[src/rtl/serial_sub_pkg.sv]
// Shared constants for the bit-serial subtractor: FSM state encoding and
// the default operand width.
package serial_sub_pkg;

    localparam int unsigned DEFAULT_N = 4;
    localparam int unsigned STATE_W   = 2;

    localparam logic [STATE_W-1:0] ST_IDLE = 2'd0;
    localparam logic [STATE_W-1:0] ST_CALC = 2'd1;
    localparam logic [STATE_W-1:0] ST_DONE = 2'd2;

endpackage

[src/rtl/full_subtractor.sv]
// Single-bit full subtractor cell, purely combinational.
// Ports:
//   a, b - minuend and subtrahend bits
//   bin  - borrow in
//   d    - difference bit
//   bo   - borrow out
module full_subtractor (
    input  logic a,
    input  logic b,
    input  logic bin,
    output logic d,
    output logic bo
);

    assign d  = a ^ b ^ bin;
    assign bo = (~a & b) | (~(a ^ b) & bin);

endmodule

[src/rtl/serial_subtractor.sv]
// Bit-serial N-bit subtractor: diff = a - b, LSB first, one bit per clock
// through one full_subtractor cell with a registered borrow.
// Ports:
//   clk, rst_n           - clock (rising edge), async active-low reset
//   in_valid / in_ready  - operand handshake (ready only in IDLE)
//   a, b                 - unsigned minuend / subtrahend, N bits
//   out_valid / out_ready- result handshake, result held until consumed
//   diff                 - (a - b) mod 2^N
//   bout                 - final borrow (a < b)
//   out                  - {bout, diff}
//   ovf                  - signed overflow, only when SERIAL_SUB_OVF_EN is defined
module serial_subtractor
    import serial_sub_pkg::*;
#(
    parameter int unsigned N = DEFAULT_N
) (
    input  logic         clk,
    input  logic         rst_n,
    input  logic         in_valid,
    output logic         in_ready,
    input  logic [N-1:0] a,
    input  logic [N-1:0] b,
    output logic         out_valid,
    input  logic         out_ready,
    output logic [N-1:0] diff,
    output logic         bout,
    output logic [N:0]   out
`ifdef SERIAL_SUB_OVF_EN
    ,
    output logic         ovf
`endif
);

    localparam int unsigned CNT_W = $clog2(N);

    logic [STATE_W-1:0] state;
    logic [STATE_W-1:0] state_next;
    logic [N-1:0]       a_sr;
    logic [N-1:0]       b_sr;
    logic               borrow_q;
    logic [CNT_W-1:0]   cnt;
    logic               d_c;
    logic               bo_c;
    logic               last_bit_c;

    full_subtractor u_fs (
        .a   (a_sr[0]),
        .b   (b_sr[0]),
        .bin (borrow_q),
        .d   (d_c),
        .bo  (bo_c)
    );

    assign last_bit_c = (cnt == CNT_W'(N - 1));
    assign out        = {bout, diff};

    // State register
    always_ff @(posedge clk or negedge rst_n) begin
        if (!rst_n) begin
            state <= ST_IDLE;
        end else begin
            state <= state_next;
        end
    end

    // Next-state logic
    always_comb begin
        state_next = state;
        case (state)
            ST_IDLE: if (in_valid)   state_next = ST_CALC;
            ST_CALC: if (last_bit_c) state_next = ST_DONE;
            ST_DONE: if (out_ready)  state_next = ST_IDLE;
            default:                 state_next = ST_IDLE;
        endcase
    end

    // Handshake flags are registered decodes of the upcoming state
    always_ff @(posedge clk or negedge rst_n) begin
        if (!rst_n) begin
            in_ready  <= 1'b1;
            out_valid <= 1'b0;
        end else begin
            in_ready  <= (state_next == ST_IDLE);
            out_valid <= (state_next == ST_DONE);
        end
    end

    // Datapath: operand capture, one-bit-per-cycle shift, result hold
    always_ff @(posedge clk or negedge rst_n) begin
        if (!rst_n) begin
            a_sr     <= '0;
            b_sr     <= '0;
            borrow_q <= 1'b0;
            cnt      <= '0;
            diff     <= '0;
            bout     <= 1'b0;
        end else begin
            case (state)
                ST_IDLE: begin
                    if (in_valid) begin
                        a_sr     <= a;
                        b_sr     <= b;
                        borrow_q <= 1'b0;
                        cnt      <= '0;
                    end
                end
                ST_CALC: begin
                    a_sr     <= a_sr >> 1;
                    b_sr     <= b_sr >> 1;
                    borrow_q <= bo_c;
                    cnt      <= cnt + CNT_W'(1);
                    // New bit enters at the MSB; after N steps bit 0 is the LSB result
                    diff     <= {d_c, diff[N-1:1]};
                    if (last_bit_c) begin
                        bout <= bo_c;
                    end
                end
                default: ;
            endcase
        end
    end

`ifdef SERIAL_SUB_OVF_EN
    // Overflow = borrow into MSB xor borrow out of MSB, captured on the MSB step
    always_ff @(posedge clk or negedge rst_n) begin
        if (!rst_n) begin
            ovf <= 1'b0;
        end else if (state == ST_CALC && last_bit_c) begin
            ovf <= borrow_q ^ bo_c;
        end
    end
`endif

endmodule

[config.mk]
export PLATFORM = asap7
export DESIGN_NAME = serial_subtractor
export DESIGN_NICKNAME = d
export VERILOG_FILES = /design/src/rtl/serial_sub_pkg.sv /design/src/rtl/full_subtractor.sv /design/src/rtl/serial_subtractor.sv
export SDC_FILE = /design/constraint.sdc
export NUM_CORES = 1
export LEC_CHECK = 0
export ABC_AREA = 1
export BUFFER_PORTS_ARGS = -buffer_cell BUFx2_ASAP7_75t_R
export CAP_MARGIN = 10
export CORE_MARGIN = 1
export CORE_UTILIZATION = 40
export CORNER = BC
export DETAILED_ROUTE_END_ITERATION = 16
export PLACE_DENSITY_LB_ADDON = 0.2
export SYNTH_ARGS = -nofsm -noshare
export SYNTH_HDL_FRONTEND = slang
export SYNTH_SLANG_ARGS = --single-unit
[constraint.sdc]
# times in ps, capacitances in fF
create_clock -name clk -period 150 [get_ports clk]
set_input_delay 30 -clock clk [delete_from_list [all_inputs] [get_ports clk]]
set_output_delay 30 -clock clk [all_outputs]
set_load 1 [all_outputs]
# ---- Word-level counts from Yosys, hierarchy flattened
# Cells that the tools add are included.
dict set report classes {
  addsub 1
  bitwise 7
  n_reduce_logical 5
  mux 12
  n_eq_ne 5
}
# operator n
set ops {}
lappend ops {{$pmux W4 S2} 2}
lappend ops {{$mux W2} 4}
lappend ops {{$mux W4} 2}
lappend ops {{$eq A2 B2 Y1 const B} 3}
lappend ops {{$pmux W2 S3} 1}
lappend ops {{$logic_not A2 Y1} 2}
lappend ops {{$pmux W2 S2} 1}
lappend ops {{$reduce_and A2 Y1} 2}
lappend ops {{$add A2 B1 Y2 const B} 1}
lappend ops {{$and A1 B1 Y1} 2}
lappend ops {{$eq A2 B1 Y1 const B} 1}
lappend ops {{$ne A2 B2 Y1 const B} 1}
lappend ops {{$not A1 Y1} 2}
lappend ops {{$pmux W1 S2} 1}
lappend ops {{$reduce_bool A2 Y1} 1}
lappend ops {{$xor A1 B1 Y1} 2}
lappend ops {{$mux W1} 1}
lappend ops {{$or A1 B1 Y1} 1}
dict set report word_totals {
  inputBits 12
  wordCells 39
  out_inout_bits 12
  register_bits 20
}

# ---- Logic depth before layout (Yosys ltp)
# Gate-level depths: netlist (run 1).
dict set report logic_depth {
  ltp_word 5
  depth_mapped 6
  depth_no_buf 5
}

# ---- By module
# A second synthesis (run 1) with hierarchy kept.
dict set report unflattened {
  cells_unflattened 110
  hier_area_um2 15.717
}
# module cells_per_inst n_inst area_each_um2
set by_module_without_submodules {}
lappend by_module_without_submodules {serial_subtractor 107 1 15.367}
lappend by_module_without_submodules {full_subtractor 3 1 0.350}

# ---- Least setup slack after synthesis (run 1)
# Ideal clock, no wire load.
dict set report synth_timing {
  kind {reg2reg}
  startpoint {register, netlist name out_valid}
  endpoint {register bout}
  stages_incl_launch_ff 7
  arrival_ps 131.3
  path_buffers 1
  path_slack_ps 3.7
  cell_sequence {DFFASRHQNx1 BUFx12f INVx4 NOR2x2 NAND2x1 NAND2x1 NAND2x1}
}
# element line_no
set synth_rtl {}
lappend synth_rtl {{end signal, assigned} serial_subtractor.sv:115} ;# bout <= bo_c;
lappend synth_rtl {{end, declared} serial_subtractor.sv:26} ;# output logic bout,

# ---- Worst setup path in the final report (run 1)
dict set report layout_timing {
  startpoint {register out_valid}
  endpoint {output out_valid}
}
# element line_no
set layout_rtl {}
lappend layout_rtl {{start, declared} serial_subtractor.sv:23} ;# output logic out_valid,
lappend layout_rtl {{start signal, assigned} serial_subtractor.sv:84} ;# out_valid <= (state_next == ST_DONE);
# No word-level cell between the ends.

==> flow_summary_export.csv, run 1 <==
group,metric,value,unit
synthesis,ys_top_cells_by_area,"DFFASRHQNx1 (45%), NAND2x1 (11%), NAND3x1 (7.0%)",
clock_network,clock_latency,34,ps
synthesis,syn_area,16.0,sq um
die,fp.coreArea,38.9,sq um
placement,routabilityCongestion,0.458,
pwr,peakVddDrop,12.3,mV
route,wire_per_inst,1.21,um
grt,grt_max_degree,20,
placement,place_ws,3.02,ps
setup_path,cp.arrival,119,ps
synthesis,synthArstFlopShare,100,%
pwr,p_per_area,63600,nW/um^2
clock_network,clk_path_buf_depth,2,
pwr,p_leak,9.69,nW
sta,final_hold_viol_count,0,
layout,drive_gt1_share,29.0,%
synthesis,syn_inst,107,
setup_path,crit_type,"reg -> out",
setup_path,worstSetupStartpointType,"register",
grt,grt_pass1_vias,991,
route,top_layer,"M5",
sta,timing.hold.ws,0.642,ps
synthesis,synth_top_area_cell,"DFFASRHQNx1",
die,num_rows,23,
route,routed-wl-m4,20,um
grt,grt_pass1_wl,417,um
clock_network,cts_buffers,3,
sta,post-route-min-period,149,ps
sta,min_period_over_period,99.2,%
route,vias,988,
route,drt_wl_total,243,um
setup_path,cp_max_fo,4,
die,die_w,8.32,um
sta,worstMarginPinSlew,73.7,ps
pwr,power,1.29,mW
placement,dp_hpwl,191,um
layout,syn2layout_area_growth,27.1,%
clock_network,cts_sinks,19,
die,dieArea,69.2,sq um
sta,rsz0062_at_grt,"true",
route,drc,0,
hold_path,hold_path.class,"in -> async",
route,postRouteAntennaNets,0,
sta,finalSetupViolations,0,
grt,grt_usage,4.90,%
sta,clock.fmax,6720,MHz
clock_network,hold_buffers,0,
clock_network,htreeDepth,1,
die,pin_count,24,
layout,final_nets,169,
layout,antenna_cells,0,
die,initial_utilization,41.0,%
placement,portBuffers,23,
sta,skew,2.40,ps
layout,num-fill-cells,218,
route,drt_pass1_iterations,2,
setup_path,worstPathRequired,120,ps
synthesis,syn_avg_cell_area,0.149,sq um
route,first_iter_violations,28,
grt,grt.overflow.total,0,
synthesis,synth_top_area_share,45.1,%
sta,layout_setup_ws,1.15,ps
sta,finalMaxSlewViolations,0,
clock_network,tritoncts,"built",
die,die_h,8.32,um
synthesis,ys_dominant_reg_cell,"DFFASRHQNx1",
synthesis,synth_cell_types,19,
sta,fin_tns_setup,0,ps
synthesis,synth.most_common_cell,"NAND2x1",
route,wl_m2,89,um
synthesis,yosys-top-cells-count,"NAND2x1 (20), DFFASRHQNx1 (19), INVx1 (15)",
clock_network,path_clk_slew,24,ps
sta,slew_headroom,77.0,%
route,wl_m3,117,um
outcome,status,"finished clean",
synthesis,ys_seq_area_share,45.1,%
route,drt-vias-per-instance,4.92,
setup_path,end_kind,"primary output",
synthesis,ys_warn_count,1,
synthesis,ys_ff_latch,19,
flow_run,drv_cap,0,
clock_network,clock_tree.root_cell,"BUFx2",
[flip-flops by register name (all words and copies together) (netlist names)]
| register | cells |
|---|---|
| in_ready | 1 |
| a_sr | 4 |
| diff | 4 |
| borrow_q | 1 |
| state | 1 |
| bout | 1 |
| out_valid | 1 |
| cnt | 2 |
| b_sr | 4 |
[report_power, final]
| part | switching (mW) | internal [mW] |
|---|---|---|
| logic | 0.447 | 0.356 |
| clock network | 0.0598 | 0.0357 |
| registers | 0.0729 | 0.320 |
| total | 0.579 | 0.712 |
[per-stage QoR]
| stage | cell area (sq um) | instances | util, % |
|---|---|---|---|
| final | 20.3 | 201 | 52.2 |
| after global routing | 20.3 | 201 | 52.2 |
| after CTS | 19.9 | 198 | 51.2 |
| after detailed placement | 19.3 | 191 | 49.7 |
| after global placement | 19.3 | 191 | 49.7 |
| after floorplan | 16.8 | 125 | - |
[logic make-up (layout without fill, tap and decap cells)]
logic type,Yosys count,after routing,synth area share [%]
buffers and inverters,24,54,11.4
and+or+nand+nor,43,43,28.2
adders and majority gates,1,1,1.28
xor gates and xnor gates,1,1,1.00
other,1,19,0.274
AOI/OAI and AO/OA,18,18,12.7
DFF,19,19,45.1
[area by class of cell]
| type | count | area [sq um] | area share, % |
|---|---|---|---|
| Clock buffer | 4 | 0.292 | 1.44 |
| Sequential cell | 19 | 7.20 | 35.5 |
| Timing Repair Buffer | 33 | 2.80 | 13.8 |
| Inverter | 17 | 0.933 | 4.60 |
| Multi-Input combinational cell | 63 | 6.90 | 34.0 |
| Tap cell | 46 | 1.34 | 6.61 |
| Tie cell | 19 | 0.831 | 4.09 |
[worst paths after layout]
| check | from | slack (ps) | cells past startpoint | endpoint |
|---|---|---|---|---|
| worst max-delay path | out_valid | 1 | 2 | out_valid |
| worst min-delay path | rst_n | 0.6 | 1 | diff[0] |
| worst max register to register | out_valid | 5 | 6 | diff[3] |
| worst min register to register | b_sr[3] | 41 | 1 | b_sr[3] |
| max in group asynchronous | rst_n | 116 | 1 | in_ready |
| min in group clk | b[3] | 6 | 3 | b_sr[3] |
[critical path, stage by stage, from the launching register on]
cell and delay [ps]:
DFFASRHQNx1 59, INVx4 12, BUFx3 14
[placed cells by master, fill, tap and decap left out]
cell type / count
TIEHIx1: 19
XNOR2x2: 1
NAND2x1: 20
NOR2x1: 12
NAND3x1: 7
BUFx6f: 4
NAND2x2: 2
OAI22x1: 3
BUFx2: 26
OAI21x1: 7
AO21x1: 5
INVx11: 1
FAx1: 1
BUFx3: 7
NOR2x2: 2
INVx4: 1
DFFASRHQNx1: 19
OA21x2: 1
INVx1: 15
AOI21x1: 2
[what timing repair did]
item                       4_1_cts  5_1_grt
gates cloned                     0        0
setup buffers                    3        3
gates resized for setup          1        2
setup endpoints to repair        6        8
[layer usage]
layer  vias to the layer above  GRT usage [%]
M1                         398              -
M4                          16           2.07
M7                           -              0
M6                           0              0
M2                         535           9.66
M5                           0           2.95
M3                          39           9.53
No activity file was read; power rests on OpenSTA's default activity.
==> inputs of run 2 (changes only) <==
--- a/config.mk
+++ b/config.mk
@@ -8,11 +8,14 @@
 export ABC_AREA = 1
 export BUFFER_PORTS_ARGS = -buffer_cell BUFx2_ASAP7_75t_R
 export CAP_MARGIN = 10
+export CELL_PAD_IN_SITES_DETAIL_PLACEMENT = 1
+export CELL_PAD_IN_SITES_GLOBAL_PLACEMENT = 1
 export CORE_MARGIN = 1
 export CORE_UTILIZATION = 40
 export CORNER = BC
 export DETAILED_ROUTE_END_ITERATION = 16
 export PLACE_DENSITY_LB_ADDON = 0.2
+export SETUP_SLACK_MARGIN = 10.0
 export SYNTH_ARGS = -nofsm -noshare
 export SYNTH_HDL_FRONTEND = slang
 export SYNTH_SLANG_ARGS = --single-unit
==> run 2 against run 1 <==
Maximum frequency rose by 1.3%; sequential power shrank 2%; design area rose by 6.3%; non-clock buffer count increased by 9; core utilization grew 3.3 points; clock power rose by 0.8%; routed wire length rose by 21%; die area unchanged; count of clock-buffer cells in the layout stayed put; sequential share of layout area decreased by 2.1 points; clock skew up 0.27 ps; largest cell class unchanged; power up 11%.
==> flow_summary_export.csv, run 2 (synthesis results as in run 1) <==
group,metric,value,unit
die,num_rows,23,
grt,grt_pass1_wl,512,um
sta,timing.hold.ws,0.323,ps
pwr,p_seq_share,26.7,%
sta,min_period_over_period,98.0,%
placement,routabilityCongestion,0.465,
placement,portBuffers,23,
layout,reg_top3,"a_sr (4), b_sr (4), diff (4)",
sta,worstMarginPinSlew,62.1,ps
flow_run,drv_cap,0,
clock_network,clk_path_buf_depth,2,
sta,clock.fmax,6800,MHz
setup_path,crit_type,"reg -> out",
pwr,switchingPower,0.635,mW
grt,grt_usage,5.82,%
setup_path,cp.arrival,117,ps
sta,finalSetupViolations,0,
clock_network,hold_buffers,0,
clock_network,cts_buffers,3,
route,drt-vias-per-instance,5.04,
clock_network,tritoncts,"built",
pwr,p_leak,10.8,nW
pwr,pwr-share-clk,6.7,%
layout,final_nets,179,
die,die_w,8.32,um
layout,drive_gt1_share,35.8,%
pwr,p_comb_share,66.6,%
outcome,status,"finished clean",
clock_network,clock_latency,34,ps
hold_path,hold_path.class,"in -> async",
route,first_iter_violations,37,
die,die_h,8.32,um
sta,rsz0062_at_grt,"true",
pwr,peakVddDrop,15.0,mV
route,drt_wl_total,295,um
clock_network,cts_sinks,19,
clock_network,path_clk_slew,25,ps
setup_path,reg2reg_slack,6,ps
setup_path,worstPathRequired,120,ps
die,dieArea,69.2,sq um
sta,post-route-min-period,147,ps
grt,grt_max_degree,20,
setup_path,cp_max_fo,4,
placement,placed_cells,195,
route,vias,1064,
clock_network,clock_tree.root_cell,"BUFx2",
route,postRouteAntennaNets,0,
route,drt_pass1_iterations,2,
pwr,internal_power,0.802,mW
pwr,p_per_area,66600,nW/um^2
clock_network,htreeDepth,1,
layout,instances_no_fill,211,
sta,final_hold_viol_count,0,
layout,syn2layout_area_growth,35.2,%
die,initial_utilization,41.0,%
grt,grt.overflow.total,0,
sta,skew,2.66,ps
layout,final_common_cell,"BUFx2",
sta,slew_headroom,80.6,%
die,fp.coreArea,38.9,sq um
grt,grt_pass1_vias,1147,
setup_path,end_kind,"primary output",
layout,antenna_cells,0,
layout,final_cell_mix,"BUFx2 (22), DFFASRHQNx1 (19), TIEHIx1 (19)",
placement,dp_hpwl,221,um
setup_path,worstSetupStartpointType,"register",
sta,finalMaxSlewViolations,0,
route,drc,0,
setup_path,timing.rr.end,"b_sr[1]",
pwr,switching_share,44.2,%
die,pin_count,24,
setup_path,critPathLaunch,"out_valid",
route,wire_per_inst,1.40,um
setup_path,r2r-start,"out_valid",
setup_path,rr_worst_depth,6,
## run 2: changes by cell type in the layout (fill, tap and decap cells not counted), sizes merged
cell	before	now
NAND2	22	23
BUF	37	46
## run 2: per-layer routing
layer	routed length, um	vias to the layer above	GRT usage, %
M7	0	-	0
M1	-	419	-
M5	9	0	1.41
M4	17	13	1.89
M6	0	0	0
M3	159	35	13.3
M2	109	597	11.4
## run 2: power by group through the flow
stage          Combinational [mW]  Sequential, mW  Clock (mW)
2_1_floorplan               0.671           0.389           0
6_report                    0.956           0.384      0.0963
3_5_place_dp                0.823           0.392           0
5_1_grt                      1.00           0.390       0.102
4_1_cts                     0.942           0.383      0.0972
3_3_place_gp                0.812           0.391           0
## run 2: critical path, stage by stage, from the launching register on
cell	delay, ps
DFFASRHQNx1	46
BUFx6f	18
INVx6	7
BUFx6f	11
## run 2: metrics by stage
| step | utilization [%] | total power, mW | area, sq um | setup TNS (ps) | worst slack (ps) |
|---|---|---|---|---|---|
| detailed placement | 50.9 | 1.22 | 19.8 | 0 | 6.67 |
| floorplan | - | 1.06 | 16.8 | 0 | 6.89 |
| global route | 55.5 | 1.50 | 21.6 | -0.615 | -0.615 |
| finish | 55.5 | 1.44 | 21.6 | 0 | 2.99 |
| CTS | 54.8 | 1.42 | 21.3 | 0 | 2.82 |
| global placement | 50.9 | 1.20 | 19.8 | 0 | 7.56 |
## run 2: how the worst max path moves through the flow
stage / to / cells past startpoint
floorplan: in_ready / 5
global placement: a_sr[1] / 6
detailed placement: a_sr[2] / 6
CTS: out_valid / 3
global route: out_valid / 3
finish: out_valid / 3
## run 2: repair_timing
item                       in CTS  in global routing
setup endpoints to repair      17                 19
gates cloned                    1                  0
setup buffers                  10                  1
resized for setup               7                  8
pin swaps                       2                  1
## run 2: layout make-up
| class | instances | area [sq um] |
|---|---|---|
| tie cells | 19 | 0.831 |
| clock buffers | 4 | 0.292 |
| inverters | 17 | 0.991 |
| fillers | 295 | 17.3 |
| well taps | 46 | 1.34 |
| repair buffers | 42 | 3.76 |
| flip-flops and latches | 19 | 7.20 |
| multi-input cells | 64 | 7.16 |
==> inputs of run 3 (changes only) <==
--- a/config.mk
+++ b/config.mk
@@ -16,6 +16,7 @@
 export DETAILED_ROUTE_END_ITERATION = 16
 export PLACE_DENSITY_LB_ADDON = 0.2
 export SETUP_SLACK_MARGIN = 10.0
+export SLEW_MARGIN = 20
 export SYNTH_ARGS = -nofsm -noshare
 export SYNTH_HDL_FRONTEND = slang
 export SYNTH_SLANG_ARGS = --single-unit
==> constraint.sdc (replaced) <==
# times in ps, capacitances in fF
create_clock -name clk -period 175 [get_ports clk]
set_input_delay 35 -clock clk [delete_from_list [all_inputs] [get_ports clk]]
set_output_delay 35 -clock clk [all_outputs]
set_load 1 [all_outputs]
==> run 3 against run 2 <==
Clock power is 15% lower; critical path depth is 2 higher; core utilization is 5.5 points lower; flip-flop and latch count stayed put; global-route usage is 0.67 points lower; combinational power is 35% lower; routed wire length is 12% lower; non-clock buffer count is 16 lower; cell count is 8.1% lower.
==> flow_summary_export.csv, run 3 (synthesis results as in run 1) <==
group,metric,value,unit
outcome,status,"finished clean",
sta,clock.fmax,6420,MHz
pwr,p_leak,8.61,nW
clock_network,cts_buffers,3,
grt,grt_max_degree,20,
die,die_w,8.32,um
sta,final_hold_viol_count,0,
sta,finalMaxSlewViolations,0,
setup_path,r2r-start,"state[0]",
setup_path,worstSetupStartpointType,"register",
die,initial_utilization,41.0,%
setup_path,cp_max_fo,9,
setup_path,reg2reg_slack,19,ps
layout,syn2layout_area_growth,21.7,%
grt,grt_pass1_vias,979,
layout,instances_no_fill,194,
clock_network,path_clk_slew,24,ps
die,num_rows,23,
layout,postLayoutCoreUtil,50.0,%
route,drt_pass1_iterations,2,
route,postRouteAntennaNets,0,
hold_path,hold_path.class,"in -> async",
die,dieArea,69.2,sq um
route,drt-vias-per-instance,5.05,
sta,worstMarginPinSlew,73.7,ps
die,pin_count,24,
clock_network,tritoncts,"built",
pwr,peakVddDrop,9.78,mV
die,fp.coreArea,38.9,sq um
setup_path,timing.rr.end,"in_ready",
setup_path,cp.arrival,179,ps
setup_path,worstPathRequired,198,ps
setup_path,rr_worst_depth,5,
clock_network,cts_sinks,19,
placement,placed_cells,189,
layout,final_nets,162,
layout,antenna_cells,0,
clock_network,clock_tree.root_cell,"BUFx2",
grt,grt_usage,5.15,%
setup_path,end_kind,"register",
sta,fin_tns_setup,0,ps
clock_network,clock_latency,34,ps
route,vias,980,
route,drt_wl_total,259,um
clock_network,clk_path_buf_depth,2,
placement,dp_hpwl,206,um
setup_path,crit_type,"reg -> reg",
sta,post-route-min-period,156,ps
grt,grt_pass1_wl,439,um
layout,final_cell_mix,"BUFx2 (27), NAND2x1 (20), DFFASRHQNx1 (19), TIEHIx1 (19), INVx1 (15)",
route,wire_per_inst,1.34,um
pwr,p_per_area,53500,nW/um^2
sta,slew_headroom,77.0,%
placement,routabilityCongestion,0.458,
layout,reg_top3,"a_sr (4), b_sr (4), diff (4)",
die,die_h,8.32,um
route,first_iter_violations,26,
flow_run,drv_cap,0,
sta,min_period_over_period,89.1,%
sta,skew,2.63,ps
clock_network,htreeDepth,1,
sta,rsz0062_at_grt,"false",
layout,drive_gt1_share,25.7,%
placement,portBuffers,23,
sta,finalSetupViolations,0,
layout,final_common_cell,"BUFx2",
grt,grt.overflow.total,0,
route,drc,0,
## run 3: cell types whose count changed in the layout (fill, tap and decap cells not counted), sizes merged
cell   delta
BUF      -16
NAND2     -1
## run 3: area by class of cell
cell class	instances	area [sq um]
well taps	46	1.34
clock buffers	4	0.292
flip-flops and latches	19	7.20
tie cells	19	0.831
fillers	276	19.5
repair buffers	26	1.94
inverters	17	0.933
multi-input cells	63	6.90
## run 3: worst max path at each step
stage	end	slack [ps]	start	cells past startpoint
floorplan	bout	29	out_valid	6
global placement	bout	19	out_valid	5
detailed placement	bout	17	out_valid	5
CTS	in_ready	18	state[0]	5
global route	in_ready	14	state[0]	5
finish	in_ready	19	state[0]	5
## run 3: power breakdown
group	leakage, nW	switching [mW]	total, mW	internal [mW]
Clock	0.174	0.0509	0.0815	0.0306
Combinational	6.28	0.376	0.623	0.248
Sequential	2.16	0.0607	0.335	0.275
## run 3: stage by stage
| step | hold WS, ps | cell area (sq um) | setup WS [ps] | total power [mW] |
|---|---|---|---|---|
| global placement | 40.1 | 19.1 | 19.5 | 0.960 |
| floorplan | 9.21 | 16.8 | 28.7 | 0.907 |
| detailed placement | 40.7 | 19.1 | 17.4 | 0.968 |
| global route | 4.43 | 19.4 | 14.2 | 1.09 |
| finish | 5.64 | 19.4 | 19.2 | 1.04 |
| CTS | 5.59 | 19.4 | 18.3 | 1.06 |
## run 3: metal layers
layer  up-vias  wire length (um)  share of wire, %  global-route usage, %
M1         384                 -                 -                      -
M2         547                96                37                   9.97
M3          32               125                48                   10.3
M4          17                16               6.2                   1.83
M5           0                20               7.7                   3.27
M6           0                 0                 0                      0
M7           -                 0                 0                      0
## run 3: timing repair
action                                  in CTS  in global routing
hold buffers                                 0                  0
endpoints found under the setup margin       1                  0
setup buffers                                1                  0
gates resized for setup                      0                  0
## run 3: worst max-delay path, cell delays in order (launching register included)
cell and delay [ps]:
DFFASRHQNx1 42, BUFx3 26, INVx11 11, OAI21x1 34, AOI21x1 21, NOR2x2 8
